$ cat src/rtl/pipe_hazard_ctrl.sv
// pipe_hazard_ctrl: hazard detection and forwarding control for an in-order
// pipeline. Tracks the instructions in the stages after ID, and drives the
// stall, flush, bubble and freeze controls and the EX operand-forwarding selects.
// Optional feature: define HAZ_PERF_CNT_EN to add saturating stall/flush counters.
//
// Memory handshake: while the MEM-stage entry holds a load or store,
// mem_ready_i=1 means the access completes in this cycle. mem_ready_i=0 means
// the access is still pending, and the whole pipeline holds until a cycle
// samples mem_ready_i=1. mem_ready_i is ignored when the MEM-stage entry does
// not access memory.
module pipe_hazard_ctrl #(
    parameter int RA_W      = 5,
    parameter int FWD_DEPTH = 3,
    localparam int SEL_W    = $clog2(FWD_DEPTH + 1)
) (
    input  logic             clk_i,
    input  logic             rst_i,
    input  logic             start_i,
    input  logic             id_valid_i,
    input  logic [RA_W-1:0]  id_rs_i,
    input  logic [RA_W-1:0]  id_rt_i,
    input  logic             id_uses_rt_i,
    input  logic [RA_W-1:0]  id_rd_i,
    input  logic             id_regwrite_i,
    input  logic             id_memread_i,
    input  logic             id_memwrite_i,
    input  logic             branch_taken_i,
    input  logic             mem_ready_i,
    output logic             pc_write_o,
    output logic             ifid_write_o,
    output logic             ifid_flush_o,
    output logic             idex_bubble_o,
    output logic             pipe_freeze_o,
    output logic [SEL_W-1:0] fwd_rs_o,
    output logic [SEL_W-1:0] fwd_rt_o,
    output logic [1:0]       dbg_state_o
`ifdef HAZ_PERF_CNT_EN
    ,
    output logic [31:0]      stall_cnt_o,
    output logic [15:0]      flush_cnt_o
`endif
);

    localparam logic [1:0] ST_IDLE   = 2'd0;
    localparam logic [1:0] ST_RUN    = 2'd1;
    localparam logic [1:0] ST_FREEZE = 2'd2;

    // One tracked instruction; entry 1 is EX, entry 2 is MEM, and so on.
    typedef struct packed {
        logic            valid;
        logic [RA_W-1:0] rs;
        logic [RA_W-1:0] rt;
        logic            uses_rt;
        logic [RA_W-1:0] rd;
        logic            regwrite;
        logic            memread;
        logic            memop;
    } trk_t;

    trk_t       trk [1:FWD_DEPTH];
    logic [1:0] state;
    logic [1:0] state_nxt;
    logic       running;
    logic       freeze_cond;
    logic       load_use;
    logic       branch_flush;

    assign dbg_state_o = state;
    assign running     = (state == ST_RUN) || (state == ST_FREEZE);

    // Raw hazard conditions from the tracker and the ID-stage fields.
    always_comb begin
        freeze_cond  = trk[2].valid && trk[2].memop && !mem_ready_i;
        load_use     = id_valid_i && trk[1].valid && trk[1].memread &&
                       (trk[1].rd != '0) &&
                       ((trk[1].rd == id_rs_i) ||
                        (id_uses_rt_i && (trk[1].rd == id_rt_i)));
        branch_flush = branch_taken_i && trk[1].valid;
    end

    // Prioritised pipeline controls: idle > freeze > branch flush > load-use > normal.
    // The FREEZE state uses the same freeze condition as RUN, so the cycle that
    // samples mem_ready_i=1 is already a normal, advancing cycle.
    always_comb begin
        pc_write_o    = 1'b1;
        ifid_write_o  = 1'b1;
        ifid_flush_o  = 1'b0;
        idex_bubble_o = 1'b0;
        pipe_freeze_o = 1'b0;
        if (!running) begin
            pc_write_o    = 1'b0;
            ifid_write_o  = 1'b0;
            pipe_freeze_o = 1'b1;
        end else if (freeze_cond) begin
            pc_write_o    = 1'b0;
            ifid_write_o  = 1'b0;
            pipe_freeze_o = 1'b1;
        end else if (branch_flush) begin
            ifid_flush_o  = 1'b1;
            idex_bubble_o = 1'b1;
        end else if (load_use) begin
            pc_write_o    = 1'b0;
            ifid_write_o  = 1'b0;
            idex_bubble_o = 1'b1;
        end
    end

    // Run-control FSM next-state.
    always_comb begin
        state_nxt = state;
        case (state)
            ST_IDLE:   if (start_i) state_nxt = ST_RUN;
            ST_RUN: begin
                if (!start_i)         state_nxt = ST_IDLE;
                else if (freeze_cond) state_nxt = ST_FREEZE;
            end
            ST_FREEZE: if (mem_ready_i) state_nxt = ST_RUN;
            default:   state_nxt = ST_IDLE;
        endcase
    end

    // FSM state register.
    always_ff @(posedge clk_i or negedge rst_i) begin
        if (!rst_i) state <= ST_IDLE;
        else        state <= state_nxt;
    end

    // Tracker shift: entry 1 takes the ID instruction (or a bubble), the rest
    // move one stage down, the last one retires. Holds whenever frozen or idle.
    always_ff @(posedge clk_i or negedge rst_i) begin
        if (!rst_i) begin
            for (int k = 1; k <= FWD_DEPTH; k++) trk[k] <= '0;
        end else if (!pipe_freeze_o) begin
            trk[1].valid    <= id_valid_i && !idex_bubble_o;
            trk[1].rs       <= id_rs_i;
            trk[1].rt       <= id_rt_i;
            trk[1].uses_rt  <= id_uses_rt_i;
            trk[1].rd       <= id_rd_i;
            trk[1].regwrite <= id_regwrite_i;
            trk[1].memread  <= id_memread_i;
            trk[1].memop    <= id_memread_i || id_memwrite_i;
            for (int k = 2; k <= FWD_DEPTH; k++) trk[k] <= trk[k-1];
        end
    end

    // Forwarding selects: scanning from the oldest entry down so the nearest
    // (smallest k) producer wins. Register 0 and invalid entries never forward.
    always_comb begin
        fwd_rs_o = '0;
        fwd_rt_o = '0;
        for (int k = FWD_DEPTH; k >= 2; k--) begin
            if (trk[1].valid && trk[k].valid && trk[k].regwrite && (trk[k].rd != '0)) begin
                if (trk[k].rd == trk[1].rs) fwd_rs_o = SEL_W'(k);
                if (trk[1].uses_rt && (trk[k].rd == trk[1].rt)) fwd_rt_o = SEL_W'(k);
            end
        end
    end

`ifdef HAZ_PERF_CNT_EN
    // Saturating counters of stalled (PC held) cycles and IF/ID flushes.
    always_ff @(posedge clk_i or negedge rst_i) begin
        if (!rst_i) begin
            stall_cnt_o <= '0;
            flush_cnt_o <= '0;
        end else begin
            if (running && !pc_write_o && (stall_cnt_o != '1))
                stall_cnt_o <= stall_cnt_o + 32'd1;
            if (ifid_flush_o && (flush_cnt_o != '1))
                flush_cnt_o <= flush_cnt_o + 16'd1;
        end
    end
`endif

endmodule

$ cat config.mk
export PLATFORM = ihp-sg13g2
export DESIGN_NAME = pipe_hazard_ctrl
export DESIGN_NICKNAME = d
export VERILOG_FILES = /design/src/rtl/pipe_hazard_ctrl.sv
export SDC_FILE = /design/constraint.sdc
export NUM_CORES = 1
export LEC_CHECK = 0
export ABC_CLOCK_PERIOD_IN_PS = 1600
export BUFFER_PORTS_ARGS = -buffer_cell sg13g2_buf_4
export CORE_MARGIN = 24
export CORE_UTILIZATION = 40
export DETAILED_ROUTE_END_ITERATION = 8
export PLACE_DENSITY = 0.72
export REMOVE_ABC_BUFFERS = 1
export SLEW_MARGIN = 5
export SYNTH_ARGS = -nofsm -noshare
export SYNTH_HDL_FRONTEND = slang
export SYNTH_SLANG_ARGS = --single-unit
$ cat constraint.sdc
create_clock -name clk_i -period 1.6 [get_ports clk_i]
set_clock_uncertainty 0.05 [all_clocks]
set_input_delay 0 -clock clk_i [delete_from_list [all_inputs] [get_ports clk_i]]
set_output_delay 0 -clock clk_i [all_outputs]
set_load 0.05 [all_outputs]
==> summary.txt, run 1 <==
Metal2 Wirelength - 3381 um
Placed Cells - 206
Leakage - 254.6 nW
CP Buf/Inv Count - 3
clock-pin slew on the worst setup and hold paths - 40 ps
Die ar. - 0.01967 mm^2
register area share after synthesis - 53.25%
antenna-violating nets left - 0
Worst EP arrival - 1300 ps
clk root buf - buf_4
Post-Layout Cell Count - 246
worst rel slew slack - 90.48%
Max-Cap Viols - 0
fmax - 738.6 MHz
Seq cells post-synth - 37
Critical Path Slowest Stage Cell - dfrbpq_1
Avg Inst Size Synth - 20.63 um^2
# diodes - 0
post-detail-place hpwl - 4810 um
CP delay by family, top - buffers and inverters
core box area - 0.008012 mm^2
Slew @ Worst Pin - 238.6 ps
overall die height - 140.2 um
Initial Utilization - 42.48%
I/O Buffers - 35
unrepaired setup endpoints after global routing - false
vias per cell - 5.569
Clock Latency Late Sink - 220 ps
Util after Layout - 56.41%
fin crit share - 84.62%
Post-Syn Area - 0.003404 mm^2
IO Pins - 36
Worst setup EP type - output port
pre-CTS setup slack - 275.9 ps
WP data required - 1550 ps
flop-to-flop setup slack - 440 ps
worst-path cell chain - xor2_1 -> o21ai_1 -> buf_2 -> buf_1 -> nor2_1 -> a21o_1 -> buf_4
chip width - 140.2 um
setup violators final - 0
Tmin final - 1354 ps
synth unique cells - 25
Num CTS Buffers - 9
final hold vios - 0
post-CTS sizing - 0
total negative slack - 0 ps
Post-route DRC - 0
final worst slack - 246.1 ps
DRT iter0 DRCs - 50
Avg WL per Cell - 24.83 um
first-pass iteration count of the detailed router - 4
commonest non-fill, non-tap cell in the layout - buf_4
vias post-DR - 1370
Filler cells - 413
max-fanout violation count - 0
cell area after layout - 0.004520 mm^2
combined area of the multi-input logic cells - 0.001468 mm^2
Power Density - 817.3 mW/mm^2
NumNets Final - 270
Post-Place Cell Area - 0.003950 mm^2
Max IR drop VDD - 5.164 mV
# rows - 23
crit start category - register
Layout area overhead - 32.78%
GRT Overall Usage - 4.580%
largest net degree at the start of global routing - 9
Slew Limit Fails - 0
FF+latch area - 0.001813 mm^2
Crit Path Max Fanout - 6
commonest cells after routing, fill and taps aside - 44 x buf_4, 37 x dfrbpq_1, 27 x mux2_1
status - finished clean
htree depth - 3
first-pass GRT wire length - 9705 um
warnings from Yosys - 1
CTS tree - built
Remaining Overflow, GRT - 0
via count of the first global-routing pass - 1541
share of cells above drive strength 1 - 20.33%
final WL - 6108 um
hold slack - 81.07 ps
Design Power - 3.694 mW
CTS max path bufs - 2
number of tapcells - 0
WL Metal4 - 4 um
Clock Sinks - 37
crit path kind - reg -> out
routed wire length on Metal3 - 2722 um
Final GP Congestion - 0.5007
initial antenna violation count - 0
max incr delay on CP - 240 ps
gate count of the mapped netlist - 165
worst min-delay path class - in -> reg
==> metal layers <==
layer / vias to the layer above / part of all wire, % / GRT usage (%)
Metal1: 768 / - / -
Metal2: 598 / 55 / 11.32
Metal3: 4 / 45 / 7.441
Metal4: 0 / 0.065 / 0
Metal5: - / 0 / 0
==> report_power, final <==
part / switching (mW) / internal [mW]
registers: 0.319 / 1.84
clock network: 0.202 / 0.211
logic: 0.445 / 0.678
total: 0.967 / 2.73
==> state kept, by name (all words and copies together) (netlist names) <==
signal / cells
trk: 35
dbg_state_o: 2
==> final cells by class <==
type                    instances  area share, %
flip-flops and latches         37          40.10
multi-input cells             115          32.48
repair buffers                 74          23.16
clock buffers                   9          2.890
inverters                       8          1.004
clock inverters                 3         0.3613
==> synth_stat cells, drive strengths merged <==
master,n,area share (%)
a21o,1,0.37
a21oi,5,1.3
a22oi,4,1.3
and2,2,0.53
and4,2,0.85
buf,5,2.3
dfrbpq,37,53
inv,8,1.3
mux2,27,14
nand2,10,2.1
nand2b,1,0.27
nand3,2,0.53
nand4,3,0.96
nor2,5,1.1
nor2b,2,0.53
nor3,5,1.3
nor4,6,1.9
o21ai,8,2.1
or2,1,0.27
xnor2,7,3.0
xor2,24,10
==> kinds of logic (layout without fill, tap and decap cells) <==
family | count (synthesis) | after routing | share of synthesized area [%]
buffers and inverters | 13 | 94 | 3.625
DFF | 37 | 37 | 53.25
AOI/OAI and AO/OA | 18 | 18 | 5.113
muxes | 27 | 27 | 14.39
and+or+nand+nor | 39 | 39 | 10.39
xor gates and xnor gates | 31 | 31 | 13.22
==> final timing paths <==
check | startpoint | endpoint | cells past startpoint
worst max register to register | dbg_state_o[1] | trk[52] | 6
worst max-delay path | dbg_state_o[1] | idex_bubble_o | 7
min in group asynchronous | rst_i | trk[40] | 2
max in group asynchronous | rst_i | trk[39] | 4
worst min-delay path | branch_taken_i | trk[59] | 5
worst min register to register | trk[19] | trk[19] | 2
==> repair_timing <==
action,4_1_cts,5_1_grt
setup endpoints to repair,0,1
hold buffers,24,0
setup buffers,0,4
hold endpoints to repair,26,0
==> tightest hold or removal path, cell delays in order <==
cell	delay, ps
buf_4	60
nand2_1	80
and2_1	90
o21ai_1	40
o21ai_1	50
(Power assumes the default switching activity.)
==> inputs of run 2 (changes only) <==
- ABC_CLOCK_PERIOD_IN_PS: 1600 -> 1200
- PLACE_DENSITY: 0.72 -> 0.75
- clock period: 1.6 -> 1.2 ns (I/O delays scaled with it)
==> run 2 against run 1 <==
  * The flow now finishes with violations (negative setup slack)
  * Via count grew 9.1%
  * Final cell count increased by 6.9%
  * Setup slack got worse by 290 ps
==> summary.txt, run 2 (synthesized netlist as in run 1, its figures left out) <==
status - complete, but fails checks (was finished clean)
failing checks - negative setup slack
final worst slack - -45.25 ps (was 246.1 ps)
core box area - 0.008012 mm^2 (unchanged)
CTS max path bufs - 2 (unchanged)
first-pass iteration count of the detailed router - 4 (unchanged)
clock power share - 10.4% (was 11.2%)
Slew Limit Fails - 0 (unchanged)
commonest non-fill, non-tap cell in the layout - buf_4 (unchanged)
combined area of the multi-input logic cells - 0.001569 mm^2 (was 0.001468 mm^2)
crit path kind - in -> out (was reg -> out)
fin crit share - 103.8%
fmax - 803.1 MHz
# diodes - 0 (unchanged)
overall die height - 140.2 um (unchanged)
Die ar. - 0.01967 mm^2 (unchanged)
first-pass GRT wire length - 10480 um (was 9705 um)
Power Density - 1090 mW/mm^2 (was 817.3 mW/mm^2)
switching power - 1.445 mW (was 0.9666 mW)
via count of the first global-routing pass - 1613 (was 1541)
Final GP Congestion - 0.4959 (was 0.5007)
final WL - 6869 um (was 6108 um)
antenna-violating nets left - 0 (unchanged)
Max-Cap Viols - 0 (unchanged)
Initial Utilization - 42.48% (unchanged)
vias post-DR - 1495 (was 1370)
chip width - 140.2 um (unchanged)
Clock Latency Late Sink - 220 ps (about the same)
initial antenna violation count - 0 (unchanged)
crit start category - input pin (was register)
vias per cell - 5.684 (was 5.569)
worst min-delay path class - in -> reg (unchanged)
post-detail-place hpwl - 4934 um (was 4810 um)
setup violators final - 3 (was 0)
part of the power in combinational logic - 34.4% (was 30.4%)
worst rel slew slack - 90.90% (was 90.48%)
Post-Place Cell Area - 0.003993 mm^2 (was 0.003950 mm^2)
total negative slack - -94.89 ps (was 0 ps)
Leakage - 243.6 nW (was 254.6 nW)
Post-route DRC - 0 (unchanged)
share of power burned in registers - 55.1% (was 58.4%)
share of cells above drive strength 1 - 33.46% (was 20.33%)
I/O Buffers - 35 (unchanged)
Clock Sinks - 37 (unchanged)
Worst setup EP type - output port (unchanged)
Avg WL per Cell - 26.12 um (was 24.83 um)
Remaining Overflow, GRT - 0 (unchanged)
# rows - 23 (unchanged)
max-fanout violation count - 0 (unchanged)
Crit Path Max Fanout - 2 (was 6)
Layout area overhead - 43.50% (was 32.78%)
number of tapcells - 0 (unchanged)
IO Pins - 36 (unchanged)
Top reg by flops - trk (unchanged)
CTS tree - built (unchanged)
unrepaired setup endpoints after global routing - true (was false)
WP data required - 1150 ps (was 1550 ps)
Slew @ Worst Pin - 228.2 ps (was 238.6 ps)
Tmin final - 1245 ps
Max IR drop VDD - 5.191 mV (was 5.164 mV)
htree depth - 3 (unchanged)
NumNets Final - 287 (was 270)
max reg flops - 35 (unchanged)
clk root buf - buf_4 (unchanged)
FF+latch area - 0.001853 mm^2 (was 0.001813 mm^2)
clock-pin slew on the worst setup and hold paths - 40 ps (about the same)
cell area after layout - 0.004884 mm^2 (was 0.004520 mm^2)
sw frac - 27.16% (was 26.17%)
largest net degree at the start of global routing - 9 (unchanged)
internal power - 3.877 mW (was 2.727 mW)
Filler cells - 375 (was 413)
final hold vios - 0 (unchanged)
commonest cells after routing, fill and taps aside - 35 x buf_4, 27 x mux2_1, 25 x buf_1 (was 44 x buf_4, 37 x dfrbpq_1, 27 x mux2_1)
Worst EP arrival - 1200 ps (was 1300 ps)
DRT iter0 DRCs - 71 (was 50)
Num CTS Buffers - 9 (unchanged)
GRT Overall Usage - 4.929% (was 4.580%)
[run 2: area by class of cell]
class	count	share of cell area, %
flip-flops and latches	37	37.93
multi-input cells	115	32.13
repair buffers	91	26.00
clock buffers	9	2.675
inverters	8	0.9287
clock inverters	3	0.3343
[run 2: worst max-delay path, cell delays in order]
cell	delay, ps
dlygate4sd3_1	360
buf_4	80
xor2_1	110
nor4_2	140
a22oi_1	120
nor2_2	110
a21o_1	160
buf_8	100
[run 2: what timing repair did]
| item | 4_1_cts | 5_1_grt |
|---|---|---|
| hold buffers | 24 | 0 |
| resized for setup | 23 | 29 |
| pin swaps | 8 | 18 |
| endpoints found under the setup margin | 7 | 9 |
| endpoints found under the hold margin | 23 | 0 |
| setup buffers | 5 | 9 |
[run 2: power groups by stage]
stage | Sequential, mW | Combinational, mW | Clock (mW)
3_5_place_dp | 2.87 | 1.47 | 0
4_1_cts | 2.89 | 1.70 | 0.570
3_3_place_gp | 2.86 | 1.45 | 0
6_report | 2.93 | 1.83 | 0.555
2_1_floorplan | 2.77 | 1.18 | 0
5_1_grt | 3.00 | 1.99 | 0.629
[run 2: through the flow]
step | cells | worst slack [ps] | power [mW] | utilization [%] | hold slack [ps]
after floorplan | 160 | -1790 | 3.956 | - | 5.853
after global placement | 214 | 143.0 | 4.307 | 49.84 | 94.95
after detailed placement | 214 | 125.9 | 4.339 | 49.84 | 96.14
after CTS | 255 | -15.01 | 5.157 | 58.63 | 116.8
after global routing | 263 | -138.2 | 5.614 | 60.96 | 126.5
final | 263 | -45.25 | 5.322 | 60.96 | 132.8
[run 2: worst paths after layout]
path                                start             end  slack (ps)  depth (start not counted)
max                            id_rt_i[0]   idex_bubble_o         -50                          8
min                        branch_taken_i         trk[59]         130                          5
max reg2reg                       trk[39]         trk[45]          90                          6
min reg2reg                dbg_state_o[0]  dbg_state_o[0]         240                          1
max in group asynchronous           rst_i         trk[26]         500                          3
min in group asynchronous           rst_i          trk[7]         300                          2
[run 2: routing by layer]
metal / routed length, um / track usage [%] / part of all wire [%] / vias to the layer above
Metal1: - / - / - / 800
Metal2: 3901 / 12.68 / 57 / 664
Metal3: 2761 / 7.622 / 40 / 29
Metal4: 178 / 0 / 2.6 / 2
Metal5: 28 / 0 / 0.41 / -
